[config.mk]
export PLATFORM = asap7
export DESIGN_NAME = muland_result_collector
export DESIGN_NICKNAME = d
export VERILOG_FILES = /design/src/rtl/muland_pkg.sv /design/src/rtl/muland_result_fifo.sv /design/src/rtl/muland_result_collector.sv
export SDC_FILE = /design/constraint.sdc
export NUM_CORES = 1
export LEC_CHECK = 0
export BUFFER_PORTS_ARGS = -buffer_cell BUFx2_ASAP7_75t_R
export CORE_MARGIN = 0.5
export CORE_UTILIZATION = 40
export CORNER = WC
export DETAILED_ROUTE_END_ITERATION = 10
export GPL_TIMING_DRIVEN = 1
export PLACE_DENSITY_LB_ADDON = 0.3
export SLEW_MARGIN = 10
export SYNTH_ARGS = -nofsm -noshare
export SYNTH_HDL_FRONTEND = slang
export SYNTH_HIERARCHICAL = 1
export SYNTH_MINIMUM_KEEP_SIZE = 0
export SYNTH_SLANG_ARGS = --single-unit
export TNS_END_PERCENT = 5
[constraint.sdc]
# times in ps, capacitances in fF
create_clock -name clk -period 570 [get_ports clk]
set_input_delay 114 -clock clk [delete_from_list [all_inputs] [get_ports clk]]
set_output_delay 114 -clock clk [all_outputs]
set_load 1 [all_outputs]
[src/rtl/muland_pkg.sv]
// Shared constants and types for the muland (a*b)&c pipeline and its result collector.
package muland_pkg;

  localparam int MULAND_WIDTH      = 16;
  localparam int MULAND_PIPE_DEPTH = 2;
  localparam int MULAND_DEPTH      = 8;

  typedef logic [MULAND_WIDTH-1:0] muland_word_t;

  function automatic int unsigned muland_popcount(input logic [31:0] vec);
    int unsigned cnt;
    cnt = 0;
    for (int i = 0; i < 32; i++) begin
      cnt += 32'(vec[i]);
    end
    return cnt;
  endfunction

endpackage

[src/rtl/muland_result_fifo.sv]
// Result buffer for the collector: registered-output FIFO with occupancy count,
// no fall-through, and a head that holds steady until popped.
module muland_result_fifo #(
  parameter int WIDTH = 16,
  parameter int DEPTH = 8,
  localparam int PW   = $clog2(DEPTH),
  localparam int LW   = $clog2(DEPTH) + 1
) (
  input  logic             clk,
  input  logic             rst_n,
  input  logic             push_i,
  input  logic [WIDTH-1:0] pushData_i,
  input  logic             popReady_i,
  output logic             outValid_o,
  output logic [WIDTH-1:0] outData_o,
  output logic [LW-1:0]    level_o
);

  logic [WIDTH-1:0] mem_q [DEPTH];
  logic [PW-1:0]    wrPtr_q, wrPtr_d;
  logic [PW-1:0]    rdPtr_q, rdPtr_d;
  logic [LW-1:0]    level_q, level_d;
  logic             pop;

  assign outValid_o = (level_q != '0);
  assign outData_o  = mem_q[rdPtr_q];
  assign level_o    = level_q;

  // Popping an empty FIFO is silently dropped; pointers wrap naturally at DEPTH.
  always_comb begin
    pop     = outValid_o && popReady_i;
    wrPtr_d = wrPtr_q;
    rdPtr_d = rdPtr_q;
    level_d = level_q;
    if (push_i) wrPtr_d = wrPtr_q + PW'(1);
    if (pop)    rdPtr_d = rdPtr_q + PW'(1);
    unique case ({push_i, pop})
      2'b10:   level_d = level_q + LW'(1);
      2'b01:   level_d = level_q - LW'(1);
      default: level_d = level_q;
    endcase
  end

  always_ff @(posedge clk or negedge rst_n) begin
    if (!rst_n) begin
      wrPtr_q <= '0;
      rdPtr_q <= '0;
      level_q <= '0;
      for (int i = 0; i < DEPTH; i++) begin
        mem_q[i] <= '0;
      end
    end else begin
      wrPtr_q <= wrPtr_d;
      rdPtr_q <= rdPtr_d;
      level_q <= level_d;
      if (push_i) mem_q[wrPtr_q] <= pushData_i;
    end
  end

endmodule

[src/rtl/muland_result_collector.sv]
// Tracks issue-valid alongside the unstallable muland pipeline, captures p when a
// valid result emerges, and throttles issue with credits so no result is ever dropped.
module muland_result_collector
  import muland_pkg::*;
#(
  parameter int WIDTH      = MULAND_WIDTH,
  parameter int PIPE_DEPTH = MULAND_PIPE_DEPTH,
  parameter int DEPTH      = MULAND_DEPTH
) (
  input  logic                     clk,
  input  logic                     rst_n,
  input  logic                     in_valid,
  output logic                     in_ready,
  input  logic [WIDTH-1:0]         p,
  output logic                     out_valid,
  input  logic                     out_ready,
  output logic [WIDTH-1:0]         out_data,
  output logic [$clog2(DEPTH):0]   level,
  output logic                     overflow
);

  logic [PIPE_DEPTH-1:0] validPipe_q, validPipe_d;
  logic                  overflow_q, overflow_d;
  logic                  issue;
  logic                  capture;
  int unsigned           creditsUsed;

  // Credits count both buffered and in-flight results, and deliberately ignore
  // out_ready so a capture can never land on a full FIFO.
  always_comb begin
    creditsUsed = 32'(level) + muland_popcount(32'(validPipe_q));
    in_ready    = (creditsUsed < 32'(DEPTH));
    issue       = in_valid && in_ready;
    capture     = validPipe_q[PIPE_DEPTH-1];
    validPipe_d = (validPipe_q << 1) | PIPE_DEPTH'(issue);
    overflow_d  = overflow_q || (in_valid && !in_ready);
  end

  always_ff @(posedge clk or negedge rst_n) begin
    if (!rst_n) begin
      validPipe_q <= '0;
      overflow_q  <= 1'b0;
    end else begin
      validPipe_q <= validPipe_d;
      overflow_q  <= overflow_d;
    end
  end

  assign overflow = overflow_q;

  muland_result_fifo #(
    .WIDTH (WIDTH),
    .DEPTH (DEPTH)
  ) u_fifo (
    .clk        (clk),
    .rst_n      (rst_n),
    .push_i     (capture),
    .pushData_i (p),
    .popReady_i (out_ready),
    .outValid_o (out_valid),
    .outData_o  (out_data),
    .level_o    (level)
  );

endmodule

==> results.json, run 1 <==
{
  "grt_start_max_net_pins": 63,
  "r2r_slack_ps": 72,
  "finalSetupViolations": 16,
  "cts_tree": "built",
  "simple_logic_cell_fraction_of_the_synthesized_area_pct": 19.7,
  "max_cap_viol_count": 0,
  "crit_path_cell_trace": "BUFx6f, BUFx6f, OA211x2, OR3x1, OA21x2, BUFx2",
  "die_y_um": 17.3,
  "routed_via_density": 7.05,
  "synth.top_cells.by_count": "DFFASRHQNx1 (141), AO21x1 (114), NAND2x1 (84)",
  "p_leak_nw": 1120,
  "clk-insertion-delay-late_ps": 122,
  "dominant_cells_by_area_after_synthesis": "DFFASRHQNx1 (50%), AO21x1 (9.4%), NAND2x1 (6.9%)",
  "violations": "setup timing",
  "clock-skew-final_ps": 7.83,
  "dp_worst_setup_slack_ps": 74.4,
  "numClockSinks": 141,
  "drtPass1Iterations": 3,
  "final-seq-area_um2": 53.5,
  "min_path_type": "input port to asynchronous set/reset pin",
  "worst_slack_ps": -21.6,
  "endpoint_kind": "output port",
  "timing.setup.critical_path_class": "flop to output port",
  "grt_pass1_wl_mm": 3.56,
  "detail_route.wl_per_cell_um": 2.17,
  "main_combinational_cell_family_by_area_after_synthesis": "compound AO/OA/AOI/OAI gates",
  "length_of_routed_wiring_on_m2_um": 909,
  "critical_path.most_common_cell": "BUFx6f",
  "ios": 43,
  "m3RoutedLength_mm": 1.18,
  "htree_num_levels": 4,
  "seq_area_frac_synth_pct": 50.1,
  "max_slew_margin_pct": 21.6,
  "m2_usage_pct": 23.3,
  "synth-compound-area-share_pct": 22.0,
  "footprint_of_the_multi_input_gates_um2": 45.8,
  "drt_iter0_markers": 139,
  "synth_area_um2": 107,
  "die_w_um": 17.3,
  "final_cell_area_um2": 125,
  "initial_core_util_pct": 40.5,
  "floorplan.rows": 60,
  "register_clock_pin_slew_on_the_reported_worst_setup_and_hold_paths_ps": 27,
  "synth_top_cell_by_area": "DFFASRHQNx1",
  "area_inside_the_core_boundary_um2": 263,
  "reg2reg_to": "u_fifo/level_o[2]",
  "achievable_frequency_ghz": 1.69,
  "number_of_buffers_and_inverters_on_the_critical_path": 3,
  "crit_arrival_ps": 478,
  "place.gp.congestion": 0.553,
  "first_global_vias": 6503,
  "status": "complete, but fails checks",
  "final.hold.worst_slack_ps": 15.1,
  "top_usage_layer": "M2",
  "io_buf_count": 42,
  "mapped_cells": 741,
  "antennaDiodeCount": 0,
  "track_usage_pct": 9.42,
  "netlist-cell-type-count": 29,
  "final_util_pct": 47.5,
  "yosysWarnings": 33,
  "routed_wl_mm": 2.31,
  "critPathMaxFanout": 26,
  "synth_xor_xnor_area_share_pct": 0.902,
  "ys.flop_type": "DFFASRHQNx1",
  "synth_top_cell_area_share_pct": 50.1,
  "synthAdderAreaFrac_pct": 0.314,
  "timing.critical_path.max_delay_family": "buffers and inverters",
  "critical_path.slowest_cell": "DFFASRHQNx1",
  "worstMarginPinSlew_ps": 251,
  "synth_async_sr_flop_share_pct": 100,
  "crit_required_ps": 456,
  "timing.final.max_slew_violations": 0,
  "grt.m4_usage_pct": 2.17,
  "postSynthRegisterBits": 141,
  "worstReg2RegStart": "u_fifo/level_o[3]",
  "m4RoutedLength_um": 186,
  "nNetsFinal": 951,
  "timing.critical_path.from_type": "flop",
  "synthesized_area_divided_by_synthesized_cell_count_um2": 0.144,
  "timing_hold_violations_final": 0,
  "r2r.worst_path.cells": 8,
  "route.vias.total": 7495,
  "power.density_nw_per_um2": 10900,
  "vdd.ir_drop.worst_mv": 3.90,
  "syn_to_final_growth_pct": 17.2,
  "cts.root.buffer_cell": "BUFx4",
  "final_layout_size_suffix_gt1_share_pct": 27.3,
  "unrepaired_setup_endpoints_after_global_routing": "true",
  "post_dp_cell_area_um2": 117,
  "drc_violations": 0,
  "antenna_violating_nets_post_route": 0,
  "fill_cells": 1380,
  "final_critical_period_ps": 592,
  "timing.critical_path.slowest_cell_delay_ps": 96,
  "total_die_area_um2": 300,
  "total_overflow_reported_by_the_global_router": 0,
  "use_m3_pct": 19.1,
  "max-clock-path-buffers": 2,
  "most_frequent_cell_after_synthesis": "DFFASRHQNx1",
  "place.detailed.hpwl_mm": 1.42,
  "cts-buffers-inserted": 17,
  "fin_crit_sh_pct": 104
}
==> worst max-delay path by stage <==
stage / startpoint / endpoint / slack (ps) / depth (start not counted)
2_1_floorplan: u_fifo/level_o[0] / u_fifo/level_o[2] / 99 / 8
3_3_place_gp: u_fifo/rdPtr_q[1] / out_data[12] / 75 / 5
3_5_place_dp: u_fifo/rdPtr_q[1] / out_data[12] / 74 / 5
4_1_cts: u_fifo/rdPtr_q[1] / out_data[12] / -17 / 6
5_1_grt: u_fifo/rdPtr_q[1] / out_data[13] / -42 / 7
6_report: u_fifo/rdPtr_q[1] / out_data[12] / -22 / 6
==> per-stage QoR <==
step           setup TNS [ps]  power [mW]  cells
2_1_floorplan               0       0.995    880
3_3_place_gp                0        1.09   1017
3_5_place_dp                0        1.10   1017
4_1_cts                  -224        1.36   1062
5_1_grt                  -608        1.41   1063
6_report                 -285        1.36   1063
==> final cells by class <==
type	count	share of cell area, %
Tie cell	141	4.93
Inverter	69	2.50
Clock buffer	21	3.24
Clock inverter	11	0.793
Timing Repair Buffer	81	6.38
Tap cell	120	2.80
Multi-Input combinational cell	479	36.6
Sequential cell	141	42.8
==> repair_timing <==
item / in CTS / in global routing
hold buffers: 0 / 1
gates resized for setup: 38 / 2
setup buffers: 9 / 0
pin swaps: 0 / 1
endpoints found under the hold margin: 0 / 7
cloned: 4 / 0
setup endpoints to repair: 16 / 16
==> sequential cells by signal, summed over array words and instances (netlist names) <==
register	flops
validPipe_q	2
u_fifo/mem_q	128
u_fifo/level_o	4
overflow	1
u_fifo/rdPtr_q	3
u_fifo/wrPtr_q	3
==> cells in the final DEF (no fill, tap or decap), types with 2 or more instances in the layout <==
| master | count |
|---|---|
| AND4x2 | 5 |
| INVx4 | 3 |
| BUFx10 | 20 |
| AND3x1 | 20 |
| INVx3 | 5 |
| INVx2 | 2 |
| AND2x2 | 7 |
| OAI21x1 | 18 |
| AND4x1 | 2 |
| NOR2x1 | 76 |
| AO21x1 | 114 |
| NAND2x2 | 2 |
| XNOR2x2 | 6 |
| NAND2x1 | 83 |
| BUFx2 | 56 |
| OR3x1 | 19 |
| DFFASRHQNx1 | 141 |
| BUFx6f | 14 |
| OA211x2 | 50 |
| OR4x1 | 4 |
| OA21x2 | 51 |
| INVx1 | 65 |
| TIEHIx1 | 141 |
| INVx5 | 4 |
| OR2x2 | 17 |
| BUFx3 | 5 |
| BUFx12f | 4 |
==> cell families after synthesis <==
group | count (synthesis)
other | 2
DFF | 141
xor gates and xnor gates | 6
and+or+nand+nor | 236
adders and majority gates | 2
AOI/OAI and AO/OA | 235
buffers and inverters | 119
==> layer usage <==
layer  vias up  part of all wire, %
M1        2699                    -
M2        4322                   39
M3         426                   51
M4          48                  8.1
M5           0                  1.6
M6           0                    0
M7           -                    0
==> report_power, final <==
group          leakage (nW)  internal [mW]  switching, mW
clock network          99.5          0.123         0.0962
registers               330          0.379         0.0814
logic                   687          0.373          0.309
(Power assumes the default switching activity.)
==> run 2, diff against run 1 <==
CELL_PAD_IN_SITES_DETAIL_PLACEMENT = 1   (was not set)
CELL_PAD_IN_SITES_GLOBAL_PLACEMENT = 1   (was not set)
==> run 2 against run 1 <==
Effect of this change:
- the flow still finishes with violations (setup timing)
- sequential share of layout area shrank 0.83 points
- cell count grew 0.28%
- register-to-register slack worse by 7 ps
- global-route usage up 0.78 points
==> results.json, run 2 (same netlist as run 1, synthesis figures left out) <==
{
  "area_inside_the_core_boundary_um2": 263,
  "route.vias.total": 7573,
  "fin_crit_sh_pct": 105,
  "post_dp_cell_area_um2": 118,
  "final_layout_size_suffix_gt1_share_pct": 27.4,
  "routed_wl_mm": 2.48,
  "timing_hold_violations_final": 0,
  "timing.setup.critical_path_class": "flop to output port",
  "timing.critical_path.from_type": "flop",
  "clk-insertion-delay-late_ps": 126,
  "antenna_violating_nets_post_route": 0,
  "fill_cells": 1695,
  "timing.final.max_slew_violations": 0,
  "nNetsFinal": 954,
  "initial_core_util_pct": 40.5,
  "register_clock_pin_slew_on_the_reported_worst_setup_and_hold_paths_ps": 30,
  "timing.critical_path.slowest_cell_delay_ps": 95,
  "length_of_routed_wiring_on_m2_um": 984,
  "grt_pass1_wl_mm": 3.85,
  "cts_tree": "built",
  "drt_iter0_markers": 183,
  "final_critical_period_ps": 598,
  "syn_to_final_growth_pct": 19.5,
  "violations": "setup timing",
  "max_slew_margin_pct": 27.9,
  "htree_num_levels": 4,
  "max_flop_register": "u_fifo/mem_q",
  "total_overflow_reported_by_the_global_router": 0,
  "worstReg2RegStart": "validPipe_q[1]",
  "vdd.ir_drop.worst_mv": 3.08,
  "max_reg_flops": 128,
  "worstMarginPinSlew_ps": 231,
  "critical_path.slowest_cell": "DFFASRHQNx1",
  "total_die_area_um2": 300,
  "cts-buffers-inserted": 17,
  "cts.root.buffer_cell": "BUFx4",
  "most_frequent_cells_in_the_layout": "DFFASRHQNx1 (141), TIEHIx1 (141), AO21x1 (114)",
  "final_cell_area_um2": 127,
  "m4RoutedLength_um": 181,
  "power.density_nw_per_um2": 10900,
  "io_buf_count": 42,
  "grt_start_max_net_pins": 73,
  "ios": 43,
  "m3RoutedLength_mm": 1.28,
  "status": "complete, but fails checks",
  "r2r_slack_ps": 65,
  "unrepaired_setup_endpoints_after_global_routing": "true",
  "max-clock-path-buffers": 2,
  "place.gp.congestion": 0.533,
  "p_leak_nw": 1140,
  "die_w_um": 17.3,
  "finalSetupViolations": 16,
  "routed_via_density": 7.10,
  "die_y_um": 17.3,
  "detail_route.wl_per_cell_um": 2.33,
  "drc_violations": 0,
  "first_global_vias": 7036,
  "place.detailed.hpwl_mm": 1.52,
  "r2r.worst_path.cells": 6,
  "max_cap_viol_count": 0,
  "critPathMaxFanout": 10,
  "final_util_pct": 48.4,
  "clock-skew-final_ps": 8.64,
  "endpoint_kind": "output port",
  "drtPass1Iterations": 3,
  "worst_slack_ps": -28.3,
  "reg2reg_to": "u_fifo/mem_q[76]",
  "track_usage_pct": 10.2,
  "achievable_frequency_ghz": 1.67,
  "numClockSinks": 141,
  "antennaDiodeCount": 0,
  "crit_required_ps": 456,
  "crit_arrival_ps": 484,
  "crit_path_cell_trace": "BUFx6f, BUFx12f, NAND2x1, OA211x2, OR3x1, OA21x2, BUFx3",
  "min_path_type": "input port to asynchronous set/reset pin",
  "floorplan.rows": 60
}
[run 2: changes by cell type in the layout (fill, tap and decap cells not counted), moves of 2 or more]
| cell | before | now |
|---|---|---|
| BUFx5 | 1 | 4 |
| INVx3 | 5 | 3 |
| BUFx3 | 5 | 13 |
| BUFx2 | 56 | 46 |
| CKINVDCx6p67 | 0 | 2 |
| BUFx10 | 20 | 17 |
| INVx6 | 1 | 5 |
| INVx4 | 3 | 0 |
| BUFx6f | 14 | 12 |
| INVx5 | 4 | 0 |
| CKINVDCx5p33 | 0 | 6 |
[run 2: worst max-delay path by stage]
stage | start | end | slack [ps] | cells after the start
floorplan | u_fifo/level_o[0] | u_fifo/level_o[2] | 99 | 8
global placement | u_fifo/level_o[3] | u_fifo/level_o[2] | 73 | 8
detailed placement | u_fifo/level_o[3] | u_fifo/level_o[2] | 70 | 8
CTS | u_fifo/rdPtr_q[0] | out_data[2] | -24 | 7
global route | u_fifo/rdPtr_q[1] | out_data[3] | -42 | 7
finish | u_fifo/rdPtr_q[0] | out_data[12] | -28 | 7
[run 2: worst max-delay path, delay by kind of cell, from the launching register on]
family	cells	cell delay, ps
buffers and inverters	3	107
flip-flops	1	95
AO/OA/AOI/OAI	2	87
AND/OR/NAND/NOR	2	60
[run 2: layout make-up]
| cell class | count | area (um^2) | area share (%) |
|---|---|---|---|
| Clock buffer | 17 | 3.37 | 2.64 |
| Clock inverter | 15 | 3.43 | 2.69 |
| Inverter | 69 | 3.11 | 2.44 |
| Multi-Input combinational cell | 479 | 45.7 | 35.8 |
| Sequential cell | 141 | 53.5 | 41.9 |
| Tap cell | 120 | 3.50 | 2.74 |
| Tie cell | 141 | 6.17 | 4.84 |
| Timing Repair Buffer | 84 | 8.78 | 6.88 |
[run 2: repair_timing]
item | CTS | global route
hold endpoints to repair | 0 | 3
gates resized for setup | 51 | 1
cloned | 5 | 0
pin swaps | 0 | 0
setup buffers | 6 | 1
setup endpoints to repair | 16 | 16
hold buffers | 0 | 1
[run 2: metrics by stage]
step / instances / hold slack (ps) / power (mW) / setup WS (ps) / TNS [ps]
2_1_floorplan: 880 / 84.8 / 0.995 / 98.7 / 0
3_3_place_gp: 1021 / 89.2 / 1.10 / 72.5 / 0
3_5_place_dp: 1021 / 90.2 / 1.11 / 69.9 / 0
4_1_cts: 1064 / 0.970 / 1.39 / -23.7 / -334
5_1_grt: 1066 / 19.6 / 1.44 / -41.7 / -609
6_report: 1066 / 22.5 / 1.39 / -28.3 / -378
[run 2: layer usage]
metal	GRT usage (%)	vias up	part of all wire [%]
M7	0	-	0
M6	0	0	0
M5	1.77	0	1.6
M4	2.36	51	7.3
M3	21.6	338	51
M2	24.1	4479	40
M1	-	2705	-
[run 2: power breakdown]
group / switching, mW / leakage (nW) / total [mW] / internal [mW]
Sequential: 0.0812 / 330 / 0.460 / 0.378
Combinational: 0.314 / 708 / 0.701 / 0.386
Clock: 0.114 / 100 / 0.227 / 0.113
==> run 3, diff against run 2 <==
--- a/constraint.sdc
+++ b/constraint.sdc
@@ -4,2 +4,2 @@
 set_output_delay 114 -clock clk [all_outputs]
-set_load 1 [all_outputs]
+set_load 2 [all_outputs]
==> run 3 against run 2 <==
Effect of this change:
- the run still ends with setup timing unresolved
- critical path depth did not move
- worst setup slack better by 5.7 ps
- combinational power is 4.9% higher
- highest routed layer unchanged
- flip-flop and latch count unchanged
- hold slack better by 2.0 ps
==> results.json, run 3 (same netlist as run 1, synthesis figures left out) <==
{
  "htree_num_levels": 4,
  "drtPass1Iterations": 3,
  "timing.final.max_slew_violations": 0,
  "grt_pass1_wl_mm": 3.73,
  "final_layout_size_suffix_gt1_share_pct": 27.4,
  "length_of_routed_wiring_on_m2_um": 986,
  "place.detailed.hpwl_mm": 1.48,
  "initial_core_util_pct": 40.5,
  "cts.root.buffer_cell": "BUFx4",
  "track_usage_pct": 9.85,
  "p_switching_uw": 513,
  "violations": "setup timing",
  "vdd.ir_drop.worst_mv": 3.53,
  "crit_required_ps": 456,
  "seq_power_share_pct": 32.5,
  "dp_worst_setup_slack_ps": 73.7,
  "power.density_nw_per_um2": 11200,
  "numClockSinks": 141,
  "final_cell_area_um2": 127,
  "clock-skew-final_ps": 8.49,
  "grt_start_max_net_pins": 67,
  "routed_via_density": 7.02,
  "crit_arrival_ps": 479,
  "power.internal_uw": 900,
  "drt_iter0_markers": 147,
  "register_clock_pin_slew_on_the_reported_worst_setup_and_hold_paths_ps": 26,
  "total_overflow_reported_by_the_global_router": 0,
  "post_dp_cell_area_um2": 118,
  "place.gp.congestion": 0.539,
  "max_reg_flops": 128,
  "achievable_frequency_ghz": 1.69,
  "floorplan.rows": 60,
  "nNetsFinal": 953,
  "m4RoutedLength_um": 149,
  "unrepaired_setup_endpoints_after_global_routing": "true",
  "clk-insertion-delay-late_ps": 124,
  "detail_route.wl_per_cell_um": 2.25,
  "most_frequent_cells_in_the_layout": "DFFASRHQNx1 (141), TIEHIx1 (141), AO21x1 (114)",
  "worstMarginPinSlew_ps": 191,
  "max_cap_viol_count": 0,
  "syn_to_final_growth_pct": 18.7,
  "antennaDiodeCount": 0,
  "max_flop_register": "u_fifo/mem_q",
  "timing.critical_path.from_type": "flop",
  "endpoint_kind": "output port",
  "routed_wl_mm": 2.40,
  "finalSetupViolations": 16,
  "cts-buffers-inserted": 17,
  "drc_violations": 0,
  "timing_hold_violations_final": 0,
  "fin_crit_sh_pct": 104,
  "cts_tree": "built",
  "die_y_um": 17.3,
  "clock_power_share_pct": 15.6,
  "max-clock-path-buffers": 2,
  "timing.setup.critical_path_class": "flop to output port",
  "switching_portion_of_total_power_pct": 36.3,
  "io_buf_count": 42,
  "worst_slack_ps": -22.6,
  "m3RoutedLength_mm": 1.21,
  "p_leak_nw": 1150,
  "min_path_type": "input port to asynchronous set/reset pin",
  "antenna_violating_nets_post_route": 0,
  "area_inside_the_core_boundary_um2": 263,
  "critPathMaxFanout": 18,
  "status": "complete, but fails checks",
  "die_w_um": 17.3,
  "total_die_area_um2": 300,
  "ios": 43,
  "combPwrFrac_pct": 51.9,
  "final_critical_period_ps": 593,
  "max_slew_margin_pct": 40.4,
  "first_global_vias": 6884,
  "route.vias.total": 7477
}
[run 3: changes by cell type in the layout (fill, tap and decap cells not counted), moves of 4 or more]
cell,change
BUFx6f,+15
BUFx2,-6
BUFx3,-6
CKINVDCx5p33,-4
INVx5,+4
[run 3: timing repair]
item | in CTS | in global routing
pin swaps | 0 | 6
resized for setup | 55 | 14
endpoints found under the hold margin | 0 | 8
hold buffers | 0 | 1
setup buffers | 7 | 0
setup endpoints to repair | 16 | 17
cloned | 3 | 1
[run 3: layout make-up]
cell class                 instances  area [um^2]
timing repair buffer              83         9.24
clock inverter                    13         1.71
sequential                       141         53.5
clock buffer                      19         3.75
fill                            1732          137
tap                              120         3.50
multi-input combinational        479         45.7
tie                              141         6.17
inverter                          69         3.13
[run 3: worst paths after layout]
path                              startpoint  slack [ps]  cells past startpoint           endpoint
setup / recovery           u_fifo/rdPtr_q[0]         -23                      7        out_data[4]
hold / removal                         rst_n          25                      2   u_fifo/mem_q[71]
setup reg to reg           u_fifo/level_o[3]          68                      8  u_fifo/level_o[2]
hold reg to reg               validPipe_q[0]          88                      1     validPipe_q[1]
max in group asynchronous              rst_n         359                      3   u_fifo/mem_q[52]
min in group clk                    in_valid          28                      3           overflow
[run 3: per-layer routing]
layer	track usage [%]	part of all wire (%)
M7	0	0
M5	2.17	2.0
M2	23.7	41
M6	0	0
M4	1.88	6.2
M3	20.5	51
[run 3: through the flow]
stage	cells	hold WS (ps)	TNS, ps	util, %	power (mW)
finish	1065	24.5	-284	48.1	1.41
detailed placement	1021	88.3	0	44.7	1.12
CTS	1063	1.78	-322	47.8	1.40
global placement	1021	88.6	0	44.7	1.11
global route	1065	22.2	-549	48.1	1.47
floorplan	880	84.8	0	-	1.01
[run 3: power groups by stage]
| stage | sequential [mW] | combinational [mW] | clock, mW |
|---|---|---|---|
| after floorplan | 0.453 | 0.556 | 0 |
| after global placement | 0.464 | 0.651 | 0 |
| after detailed placement | 0.464 | 0.656 | 0 |
| after CTS | 0.460 | 0.718 | 0.222 |
| after global routing | 0.466 | 0.770 | 0.229 |
| final | 0.460 | 0.735 | 0.221 |
[run 3: critical path, cell delays in order (launching register included)]
cell,delay (ps)
DFFASRHQNx1,95
BUFx6f,42
BUFx12f,35
NAND2x1,15
OA211x2,54
OR3x1,46
OA21x2,32
BUFx3,33
